===== src/rtl/count_reg_if.sv =====
// Counter bus between a controller FSM and its local latency/burst counter.
// The parent holds master (drives en); the counter holds slave.
interface count_reg_if #(
    parameter int unsigned WIDTH = 4
);
    logic             en;
    logic [WIDTH-1:0] count;
    logic             tc;
    logic             wrapped;

    modport master (output en, input count, tc, wrapped);
    modport slave  (input en, output count, tc, wrapped);
endinterface


===== src/rtl/count_reg_unit.sv =====
// Synchronous up-counter with enable, synchronous clear, terminal-count flag
// and selectable wrap or saturate behaviour at MAX_COUNT.
module count_reg_unit #(
    parameter int unsigned WIDTH     = 4,
    parameter int unsigned MAX_COUNT = (2 ** WIDTH) - 1,
    parameter bit          SATURATE  = 1'b0
) (
    input  logic              clk,
    input  logic              rst,
    count_reg_if.slave        bus
);
    localparam logic [WIDTH-1:0] MAX_VAL = WIDTH'(MAX_COUNT);
    localparam logic [WIDTH-1:0] ONE     = WIDTH'(1);

    // Power-up value matches the reset state so count is never X.
    logic [WIDTH-1:0] count_q = '0;
    logic             wrapped_q;
    logic             at_max;

    // Values above MAX_VAL are treated as terminal so no illegal state persists.
    assign at_max = (count_q >= MAX_VAL);

    generate
        if (SATURATE) begin : g_sat
            always_ff @(posedge clk) begin
                if (rst) begin
                    count_q <= '0;
                end else if (bus.en) begin
                    count_q <= at_max ? MAX_VAL : count_q + ONE;
                end
            end
            assign wrapped_q = 1'b0;
        end else begin : g_wrap
            logic wrap_q = 1'b0;

            always_ff @(posedge clk) begin
                if (rst) begin
                    count_q <= '0;
                    wrap_q  <= 1'b0;
                end else if (bus.en) begin
                    count_q <= at_max ? '0 : count_q + ONE;
                    wrap_q  <= at_max;
                end else begin
                    wrap_q  <= 1'b0;
                end
            end
            assign wrapped_q = wrap_q;
        end
    endgenerate

    assign bus.count   = count_q;
    assign bus.tc      = (count_q == MAX_VAL);
    assign bus.wrapped = wrapped_q;
endmodule


===== src/flat_wrapper.sv =====
// flat-port wrapper written by rule: the top's interface ports become plain ports
module count_reg_unit_flat 
#(
    parameter int unsigned WIDTH     = 4,
    parameter int unsigned MAX_COUNT = (2 ** WIDTH) - 1,
    parameter bit          SATURATE  = 1'b0
)
  (clk, rst, bus_en, bus_count, bus_tc, bus_wrapped);
  count_reg_if #(.WIDTH(WIDTH)) bus_i ();
  input  logic clk;
  input  logic rst;
  input wire logic [$bits(bus_i.en)-1:0] bus_en;
  output wire logic [$bits(bus_i.count)-1:0] bus_count;
  output wire logic [$bits(bus_i.tc)-1:0] bus_tc;
  output wire logic [$bits(bus_i.wrapped)-1:0] bus_wrapped;
  assign bus_i.en = bus_en;
  assign bus_count = bus_i.count;
  assign bus_tc = bus_i.tc;
  assign bus_wrapped = bus_i.wrapped;
  count_reg_unit #(.WIDTH(WIDTH), .MAX_COUNT(MAX_COUNT), .SATURATE(SATURATE)) u_core (.clk(clk), .rst(rst), .bus(bus_i));
endmodule

===== config.mk =====
export PLATFORM = asap7
export DESIGN_NAME = count_reg_unit_flat
export DESIGN_NICKNAME = d
export VERILOG_FILES = /design/src/rtl/count_reg_if.sv /design/src/rtl/count_reg_unit.sv /design/src/flat_wrapper.sv
export SDC_FILE = /design/constraint.sdc
export NUM_CORES = 1
export LEC_CHECK = 0
export BUFFER_PORTS_ARGS = -buffer_cell BUFx3_ASAP7_75t_R
export CAP_MARGIN = 30
export CORE_AREA = 1.2 1.2 5.3 5.5
export CORNER = TC
export CTS_BUF_LIST = BUFx8_ASAP7_75t_R
export DETAILED_ROUTE_END_ITERATION = 16
export DIE_AREA = 0 0 6.5 6.7
export HOLD_SLACK_MARGIN = 2.0
export SLEW_MARGIN = 0
export SYNTH_ARGS = -nofsm -noshare
export SYNTH_HDL_FRONTEND = slang
export SYNTH_SLANG_ARGS = --single-unit
export TNS_END_PERCENT = 20

===== constraint.sdc =====
# times in ps, capacitances in fF
create_clock -name clk -period 160 [get_ports clk]
set_input_delay 24 -clock clk [delete_from_list [all_inputs] [get_ports clk]]
set_output_delay 24 -clock clk [all_outputs]
set_load 2 [all_outputs]

==> results of run 1 <==
-- layout make-up --
cell class,instances,area (µm²)
flip-flops and latches,5,1.458
fillers,97,10.07
inverters,7,0.3937
repair buffers,14,1.575
clock inverters,1,0.04374
clock buffers,3,0.5249
well taps,30,0.8748
multi-input cells,14,1.458
-- cell usage in the layout (no fill, tap or decap) --
cell type / count
OA21x2: 2
INVx1: 5
OA211x2: 1
NOR2x2: 1
BUFx3: 8
INVx3: 1
BUFx6f: 6
NAND2x1: 1
AND3x1: 1
OR3x2: 1
AND4x1: 1
AO21x1: 2
BUFx8: 3
DFFHQNx1: 5
XNOR2x2: 1
INVx2: 1
NOR2x1: 1
AND3x2: 1
AND2x2: 1
INVx4: 1
-- power by group --
part	switching [W]	total (W)	leakage [nW]	internal, W
Combinational	0.00000746	0.0000190	5.37	0.0000115
Sequential	0.000000793	0.0000404	1.11	0.0000396
Clock	0.0000166	0.0000807	0.742	0.0000641
-- what timing repair did --
item,in CTS,in global routing
hold endpoints to repair,0,0
pin swaps,1,0
endpoints found under the setup margin,4,7
resized for setup,10,2
hold buffers,0,0
setup buffers,4,1
-- routing by layer --
metal,GRT usage,vias to the layer above
M7,0,-
M6,0,0
M5,0.01646,0
M4,0.02619,7
M3,0.03659,20
M2,0.03504,130
M1,-,117
-- registers in the layout, indices dropped and copies added (netlist names) --
register / count
u_core.bus.wrapped: 1
u_core.bus.count: 4
-- through the flow --
stage | cells | setup slack [ps] | utilization | TNS (ps)
detailed placement | 65 | -2.578 | 0.2978 | -2.578
global placement | 65 | -2.368 | 0.2978 | -2.368
floorplan | 27 | -8.215 | - | -8.215
global route | 74 | -37.28 | 0.3858 | -123.6
finish | 74 | -32.68 | 0.3858 | -97.82
CTS | 73 | -32.17 | 0.3760 | -82.84
-- worst max-delay path: stages (launching register included) --
cell      delay (ps)
DFFHQNx1          52
OR3x2             43
NOR2x2            14
BUFx6f            18
-- cell families after synthesis --
family                 after synthesis  share of synthesized area
AO/OA/AOI/OAI                        5                     0.1504
buffers and inverters                8                     0.1150
AND/OR/NAND/NOR                      8                     0.2434
flip-flops                           5                     0.4425
XOR/XNOR                             1                    0.04867
-- worst max-delay path by stage --
stage / startpoint / endpoint / slack [ps]
detailed placement: u_core.bus.count[0] / u_core.bus.wrapped / -3
global placement: u_core.bus.count[0] / u_core.bus.wrapped / -2
floorplan: u_core.bus.count[0] / u_core.bus.wrapped / -8
global route: u_core.bus.count[2] / bus_tc / -37
finish: u_core.bus.count[2] / bus_tc / -33
CTS: u_core.bus.count[0] / bus_tc / -32
==> flow_metrics.tcl, run 1 <==
set metrics [dict create \
    status "finished with violations" \
    violations "setup timing" \
    leakage_nw 7.218 \
    initial_core_util 0.2009 \
    diodes 0 \
    grt_overflow 0 \
    synth_nets 30 \
    clkSlewWorstSetupHoldPaths_ps 9 \
    drive_above_1_share 0.6364 \
    ant_nets 0 \
    tritoncts "built" \
    arrival_ps 169 \
    r2r_start "u_core.bus.count[2]" \
    worstSetupPathType "flop to primary output" \
    yosysSeqAreaShare 0.4425 \
    dpl.hpwl_um 49.80 \
    cts_buffer_depth 2 \
    place_area_um2 4.884 \
    yosysTopAreaCell "DFFHQNx1" \
    ir_drop_uv 5954 \
    grt_usage 0.02255 \
    viasPerCell 3.703 \
    ys_ff_latch 5 \
    period_needed_ps 192.7 \
    maxCapViolations 0 \
    portBuffers 8 \
    max_freq_mhz 5190 \
    coreArea_um2 16.40 \
    slew_violations 0 \
    powerDensity_nw_per_um2 22130 \
    start_kind "flop" \
    hold_viol_final 0 \
    crit_required_ps 136 \
    dr_wl_m3_um 29 \
    die_height_um 6.700 \
    insertion_delay_ps 41 \
    route.m4.wl_um 9 \
    grt_max_degree 8 \
    path_max_fanout 2 \
    holdCritPathClass "primary input to flop" \
    post-route-cell-area_um2 6.328 \
    clock-sinks 5 \
    synthesis.area_um2 3.295 \
    total_power_w 0.0001401 \
    synth_commonest_cells "INVx1, DFFHQNx1, AO21x1, OA21x2" \
    grt_pass1_vias 283 \
    drt-total-wl_um 66 \
    rrSetupSlack_ps -6 \
    drc 0 \
    die-area_um2 43.55 \
    synth_most_common_cell "INVx1" \
    grt_setup_unrepaired "yes" \
    grt_pass1_wl_um 108 \
    setup_viol_count_final 6 \
    skew_ps 0.4169 \
    wl_per_cell_um 0.8919 \
    htreeDepth 1 \
    synth_cell_type_count 15 \
    min-delay-start "bus_en" \
    whs_ps 8.704 \
    synth_top_area_frac 0.4425 \
    slew_headroom 0.8686 \
    synth_area_per_cell_um2 0.1220 \
    rr_worst_depth 4 \
    setup_slack_ps -32.68 \
    min_to "u_core.bus.wrapped" \
    placementRows 15 \
    tightestPinTransition_ps 42.05 \
    place_congestion 0.4465 \
    layout.nets 48 \
    fin_crit_sh 1.204 \
    async_reset_ff_frac 0 \
    synth_top_flop_cell "DFFHQNx1" \
    vias 274 \
    first_iter_violations 1 \
    area_growth_pct 92.04 \
    root_buffer "BUFx8" \
    yosysWarnings 1 \
    io_pins 9 \
    endpoint_kind "primary output" \
    numCtsBuffers 3 \
    synth_area_leaders "DFFHQNx1, INVx1, OA21x2" \
    syn_inst 27 \
    min_path_cells 2 \
    highest_layer "M5" \
    die_x_um 6.500 \
    rr_endpoint "u_core.bus.count[3]" \
    m2Wirelength_um 23 \
    firstDrtPassIters 2 \
]
Power figures use the tool's default switching activity.
==> run 2: changes to the inputs <==
==> constraint.sdc (replaced) <==
# times in ps, capacitances in fF
create_clock -name clk -period 160 [get_ports clk]
set_input_delay 24 -clock clk [delete_from_list [all_inputs] [get_ports clk]]
set_output_delay 24 -clock clk [all_outputs]
set_load 10 [all_outputs]
==> flow_metrics.tcl, run 2 (same netlist as run 1, synthesis figures left out) <==
set metrics [dict create \
    max_freq_mhz 5016 \
    final_cells 71 \
    ir_drop_uv 8148 \
    portBuffers 8 \
    tritoncts "built" \
    min-delay-start "bus_en" \
    clkSlewWorstSetupHoldPaths_ps 9 \
    area_growth_pct 80.98 \
    tightestPinTransition_ps 42.02 \
    setup_viol_count_final 6 \
    fin_crit_sh 1.246 \
    r2r_start "u_core.bus.count[1]" \
    grt_setup_unrepaired "yes" \
    endpoint_kind "primary output" \
    intPower_w 0.0001133 \
    dpl.cell_count 65 \
    holdCritPathClass "primary input to flop" \
    fillers 93 \
    layout_common_cells "INVx1, BUFx3, BUFx6f, DFFHQNx1, BUFx8" \
    initial_core_util 0.2009 \
    maxCapViolations 0 \
    path_max_fanout 2 \
    swShare 0.2088 \
    drc 0 \
    min_path_cells 2 \
    largest_reg_flops 4 \
    comb_power_share 0.147 \
    htreeDepth 1 \
    root_buffer "BUFx8" \
    violations "setup timing" \
    slew_headroom 0.8687 \
    period_needed_ps 199.4 \
    first_iter_violations 5 \
    grt_pass1_vias 281 \
    die-area_um2 43.55 \
    start_kind "flop" \
    place_congestion 0.4459 \
    insertion_delay_ps 41 \
    vias 260 \
    grt_usage 0.02341 \
    ant_nets 0 \
    firstDrtPassIters 2 \
    placementRows 15 \
    worstSetupPathType "flop to primary output" \
    powerDensity_nw_per_um2 24010 \
    rr_endpoint "u_core.bus.count[3]" \
    wl_per_cell_um 0.9014 \
    place_area_um2 4.884 \
    dp_slack_ps -9.907 \
    slew_violations 0 \
    setup_slack_ps -39.36 \
    seqPwrFrac 0.282 \
    skew_ps 0.6280 \
    grt_pass1_wl_um 117 \
    min_to "u_core.bus.wrapped" \
    clkPwrFrac 0.571 \
    viasPerCell 3.662 \
    rr_worst_depth 4 \
    p_switching_w 0.00002990 \
    crit_required_ps 136 \
    io_pins 9 \
    clock-sinks 5 \
    drive_above_1_share 0.5854 \
    coreArea_um2 16.40 \
    rrSetupSlack_ps -7 \
    leakage_nw 6.405 \
    dpl.hpwl_um 49.20 \
    arrival_ps 175 \
    numCtsBuffers 3 \
    grt_max_degree 8 \
    drt-total-wl_um 64 \
    status "finished with violations" \
    grt_overflow 0 \
    die_height_um 6.700 \
    die_x_um 6.500 \
    cts_buffer_depth 2 \
    layout.nets 45 \
    post-route-cell-area_um2 5.963 \
    hold_viol_final 0 \
    diodes 0 \
]
## run 2: layout make-up
class                           instances  area (µm²)  area share
Clock buffer                            3      0.5249     0.08802
Clock inverter                          1     0.04374    0.007335
Inverter                                7      0.3499     0.05868
Multi-Input combinational cell         14       1.458      0.2445
Sequential cell                         5       1.458      0.2445
Tap cell                               30      0.8748      0.1467
Timing Repair Buffer                   11       1.254      0.2103
## run 2: through the flow
stage               setup TNS, ps    util  hold WS, ps  total power (W)
CTS                        -101.3  0.3627        8.732        0.0001441
global route               -135.0  0.3636        9.478        0.0001486
finish                     -101.8  0.3636        8.830        0.0001432
floorplan                  -104.1       -        38.94       0.00005417
detailed placement         -15.73  0.2978        52.56       0.00005899
global placement           -16.49  0.2978        52.20       0.00005893
## run 2: worst max-delay path by stage
stage,end,cells after the start,from
finish,bus_tc,3,u_core.bus.count[1]
CTS,bus_tc,3,u_core.bus.count[1]
floorplan,u_core.bus.count[1],3,u_core.bus.count[0]
detailed placement,bus_tc,3,u_core.bus.count[1]
global route,bus_tc,3,u_core.bus.count[1]
global placement,bus_tc,3,u_core.bus.count[1]
## run 2: critical path, cell delays in order, from the launching register on
cell	delay, ps
DFFHQNx1	53
OR3x2	42
NOR2x2	13
BUFx6f	24
## run 2: layer usage
| layer | routed length, µm | track usage | up-vias |
|---|---|---|---|
| M5 | 3 | 0.01235 | 0 |
| M3 | 27 | 0.03887 | 12 |
| M7 | 0 | 0 | - |
| M4 | 11 | 0.03104 | 7 |
| M6 | 0 | 0 | 0 |
| M1 | - | - | 111 |
| M2 | 22 | 0.03593 | 130 |
## run 2: timing repair
action                     4_1_cts  5_1_grt
gates resized for setup         12        1
setup endpoints to repair        5        7
setup buffers                    2        0
pin swaps                        1        0
hold buffers                     0        0
## run 2: power by group through the flow
| stage | registers [W] | clock network [W] | logic, W |
|---|---|---|---|
| global placement | 0.0000414 | 0 | 0.0000175 |
| CTS | 0.0000404 | 0.0000829 | 0.0000208 |
| detailed placement | 0.0000414 | 0 | 0.0000176 |
| global route | 0.0000405 | 0.0000863 | 0.0000217 |
| finish | 0.0000404 | 0.0000818 | 0.0000210 |
| floorplan | 0.0000419 | 0 | 0.0000123 |
==> run 3: changes to the inputs <==
==> constraint.sdc (replaced) <==
# times in ps, capacitances in fF
create_clock -name clk -period 160 [get_ports clk]
set_input_delay 32 -clock clk [delete_from_list [all_inputs] [get_ports clk]]
set_output_delay 32 -clock clk [all_outputs]
set_load 10 [all_outputs]
==> flow_metrics.tcl, run 3 (same netlist as run 1, synthesis figures left out) <==
set metrics [dict create \
    drive_above_1_share 0.6739 \
    htreeDepth 1 \
    drt-total-wl_um 74 \
    period_needed_ps 209.2 \
    viasPerCell 3.803 \
    fin_util 0.4116 \
    place_congestion 0.4465 \
    layout_commonest_cell "BUFx3" \
    place_area_um2 5.147 \
    m2Wirelength_um 27 \
    crit_required_ps 128 \
    dr_wl_m3_um 31 \
    grt_max_degree 8 \
    fin_crit_sh 1.307 \
    die_x_um 6.500 \
    grt_pass1_wl_um 117 \
    ant_nets 0 \
    maxCapViolations 0 \
    die_height_um 6.700 \
    violations "setup timing" \
    arrival_ps 177 \
    initial_core_util 0.2009 \
    total_power_w 0.0001456 \
    clock-sinks 5 \
    skew_ps 0.9616 \
    layout.nets 50 \
    ir_drop_uv 8508 \
    hold_viol_final 0 \
    grt_setup_unrepaired "yes" \
    fillers 85 \
    io_pins 9 \
    root_buffer "BUFx8" \
    numCtsBuffers 3 \
    route.m4.wl_um 10 \
    endpoint_kind "primary output" \
    grt_overflow 0 \
    start_kind "flop" \
    diodes 0 \
    setup_viol_count_final 8 \
    wl_per_cell_um 0.9737 \
    largest_reg_flops 4 \
    path_max_fanout 2 \
    cts_buffer_depth 2 \
    clkSlewWorstSetupHoldPaths_ps 10 \
    die-area_um2 43.55 \
    holdCritPathClass "primary input to flop" \
    layout_common_cells "BUFx3, BUFx6f, DFFHQNx1" \
    coreArea_um2 16.40 \
    tritoncts "built" \
    first_iter_violations 3 \
    portBuffers 8 \
    max_freq_mhz 4781 \
    vias 289 \
    finalSetupTns_ps -212.8 \
    leakage_nw 8.609 \
    placementRows 15 \
    slew_headroom 0.8689 \
    dpl.hpwl_um 49.50 \
    tightestPinTransition_ps 41.96 \
    status "finished with violations" \
    post-route-cell-area_um2 6.751 \
    worstSetupPathType "flop to primary output" \
    slew_violations 0 \
    grt_pass1_vias 279 \
    drc 0 \
    powerDensity_nw_per_um2 21570 \
    firstDrtPassIters 2 \
    insertion_delay_ps 41 \
    area_growth_pct 104.9 \
    ctsHoldBuffers 0 \
    setup_slack_ps -49.17 \
    grt_usage 0.02408 \
]
## run 3: cell count changes in the layout (fill, tap and decap cells not counted)
cell,delta
INVx2,+2
BUFx12f,+1
INVx1,-2
INVx3,-1
INVx5,+1
BUFx6f,+2
BUFx3,+2
## run 3: metal layers
layer,GRT usage,vias up,part of all wire
M6,0,0,0
M4,0.03007,7,0.14
M1,-,121,-
M7,0,-,0
M5,0.01749,0,0.068
M2,0.04096,144,0.36
M3,0.03430,17,0.42
## run 3: final cells by class
type	instances	area (µm²)	area share
well taps	30	0.8748	0.1296
multi-input cells	14	1.458	0.2160
clock inverters	1	0.05832	0.008639
repair buffers	16	1.983	0.2937
clock buffers	3	0.5249	0.07775
inverters	7	0.3937	0.05832
flip-flops and latches	5	1.458	0.2160
## run 3: timing repair
| item | in CTS | in global routing |
|---|---|---|
| gates resized for setup | 16 | 5 |
| pin swaps | 1 | 2 |
| setup buffers | 2 | 2 |
| endpoints found under the setup margin | 7 | 9 |
## run 3: path summary, 6_finish.rpt
| path | startpoint | to | slack [ps] | depth (start not counted) |
|---|---|---|---|---|
| max | u_core.bus.count[2] | bus_tc | -49 | 3 |
| min | bus_en | u_core.bus.wrapped | 17 | 2 |
| max reg2reg | u_core.bus.count[2] | u_core.bus.count[3] | -23 | 5 |
| min reg2reg | u_core.bus.count[3] | u_core.bus.count[3] | 92 | 2 |
## run 3: power breakdown
group          switching [W]  internal [W]  total (W)
sequential       0.000000834     0.0000395  0.0000404
combinational      0.0000115     0.0000103  0.0000218
clock              0.0000188     0.0000646  0.0000834
total              0.0000312      0.000114   0.000146
## run 3: through the flow
step / setup slack, ps / hold slack [ps] / cells
finish: -49.17 / 16.65 / 76
global route: -55.14 / 17.43 / 76
CTS: -46.78 / 16.79 / 74
detailed placement: -7.663 / 60.68 / 68
global placement: -8.614 / 60.01 / 68
floorplan: -30.72 / 46.94 / 27
## run 3: critical path, cell delays in order, from the launching register on
cell and delay (ps):
DFFHQNx1 52, OR3x2 44, NOR2x2 14, BUFx6f 24
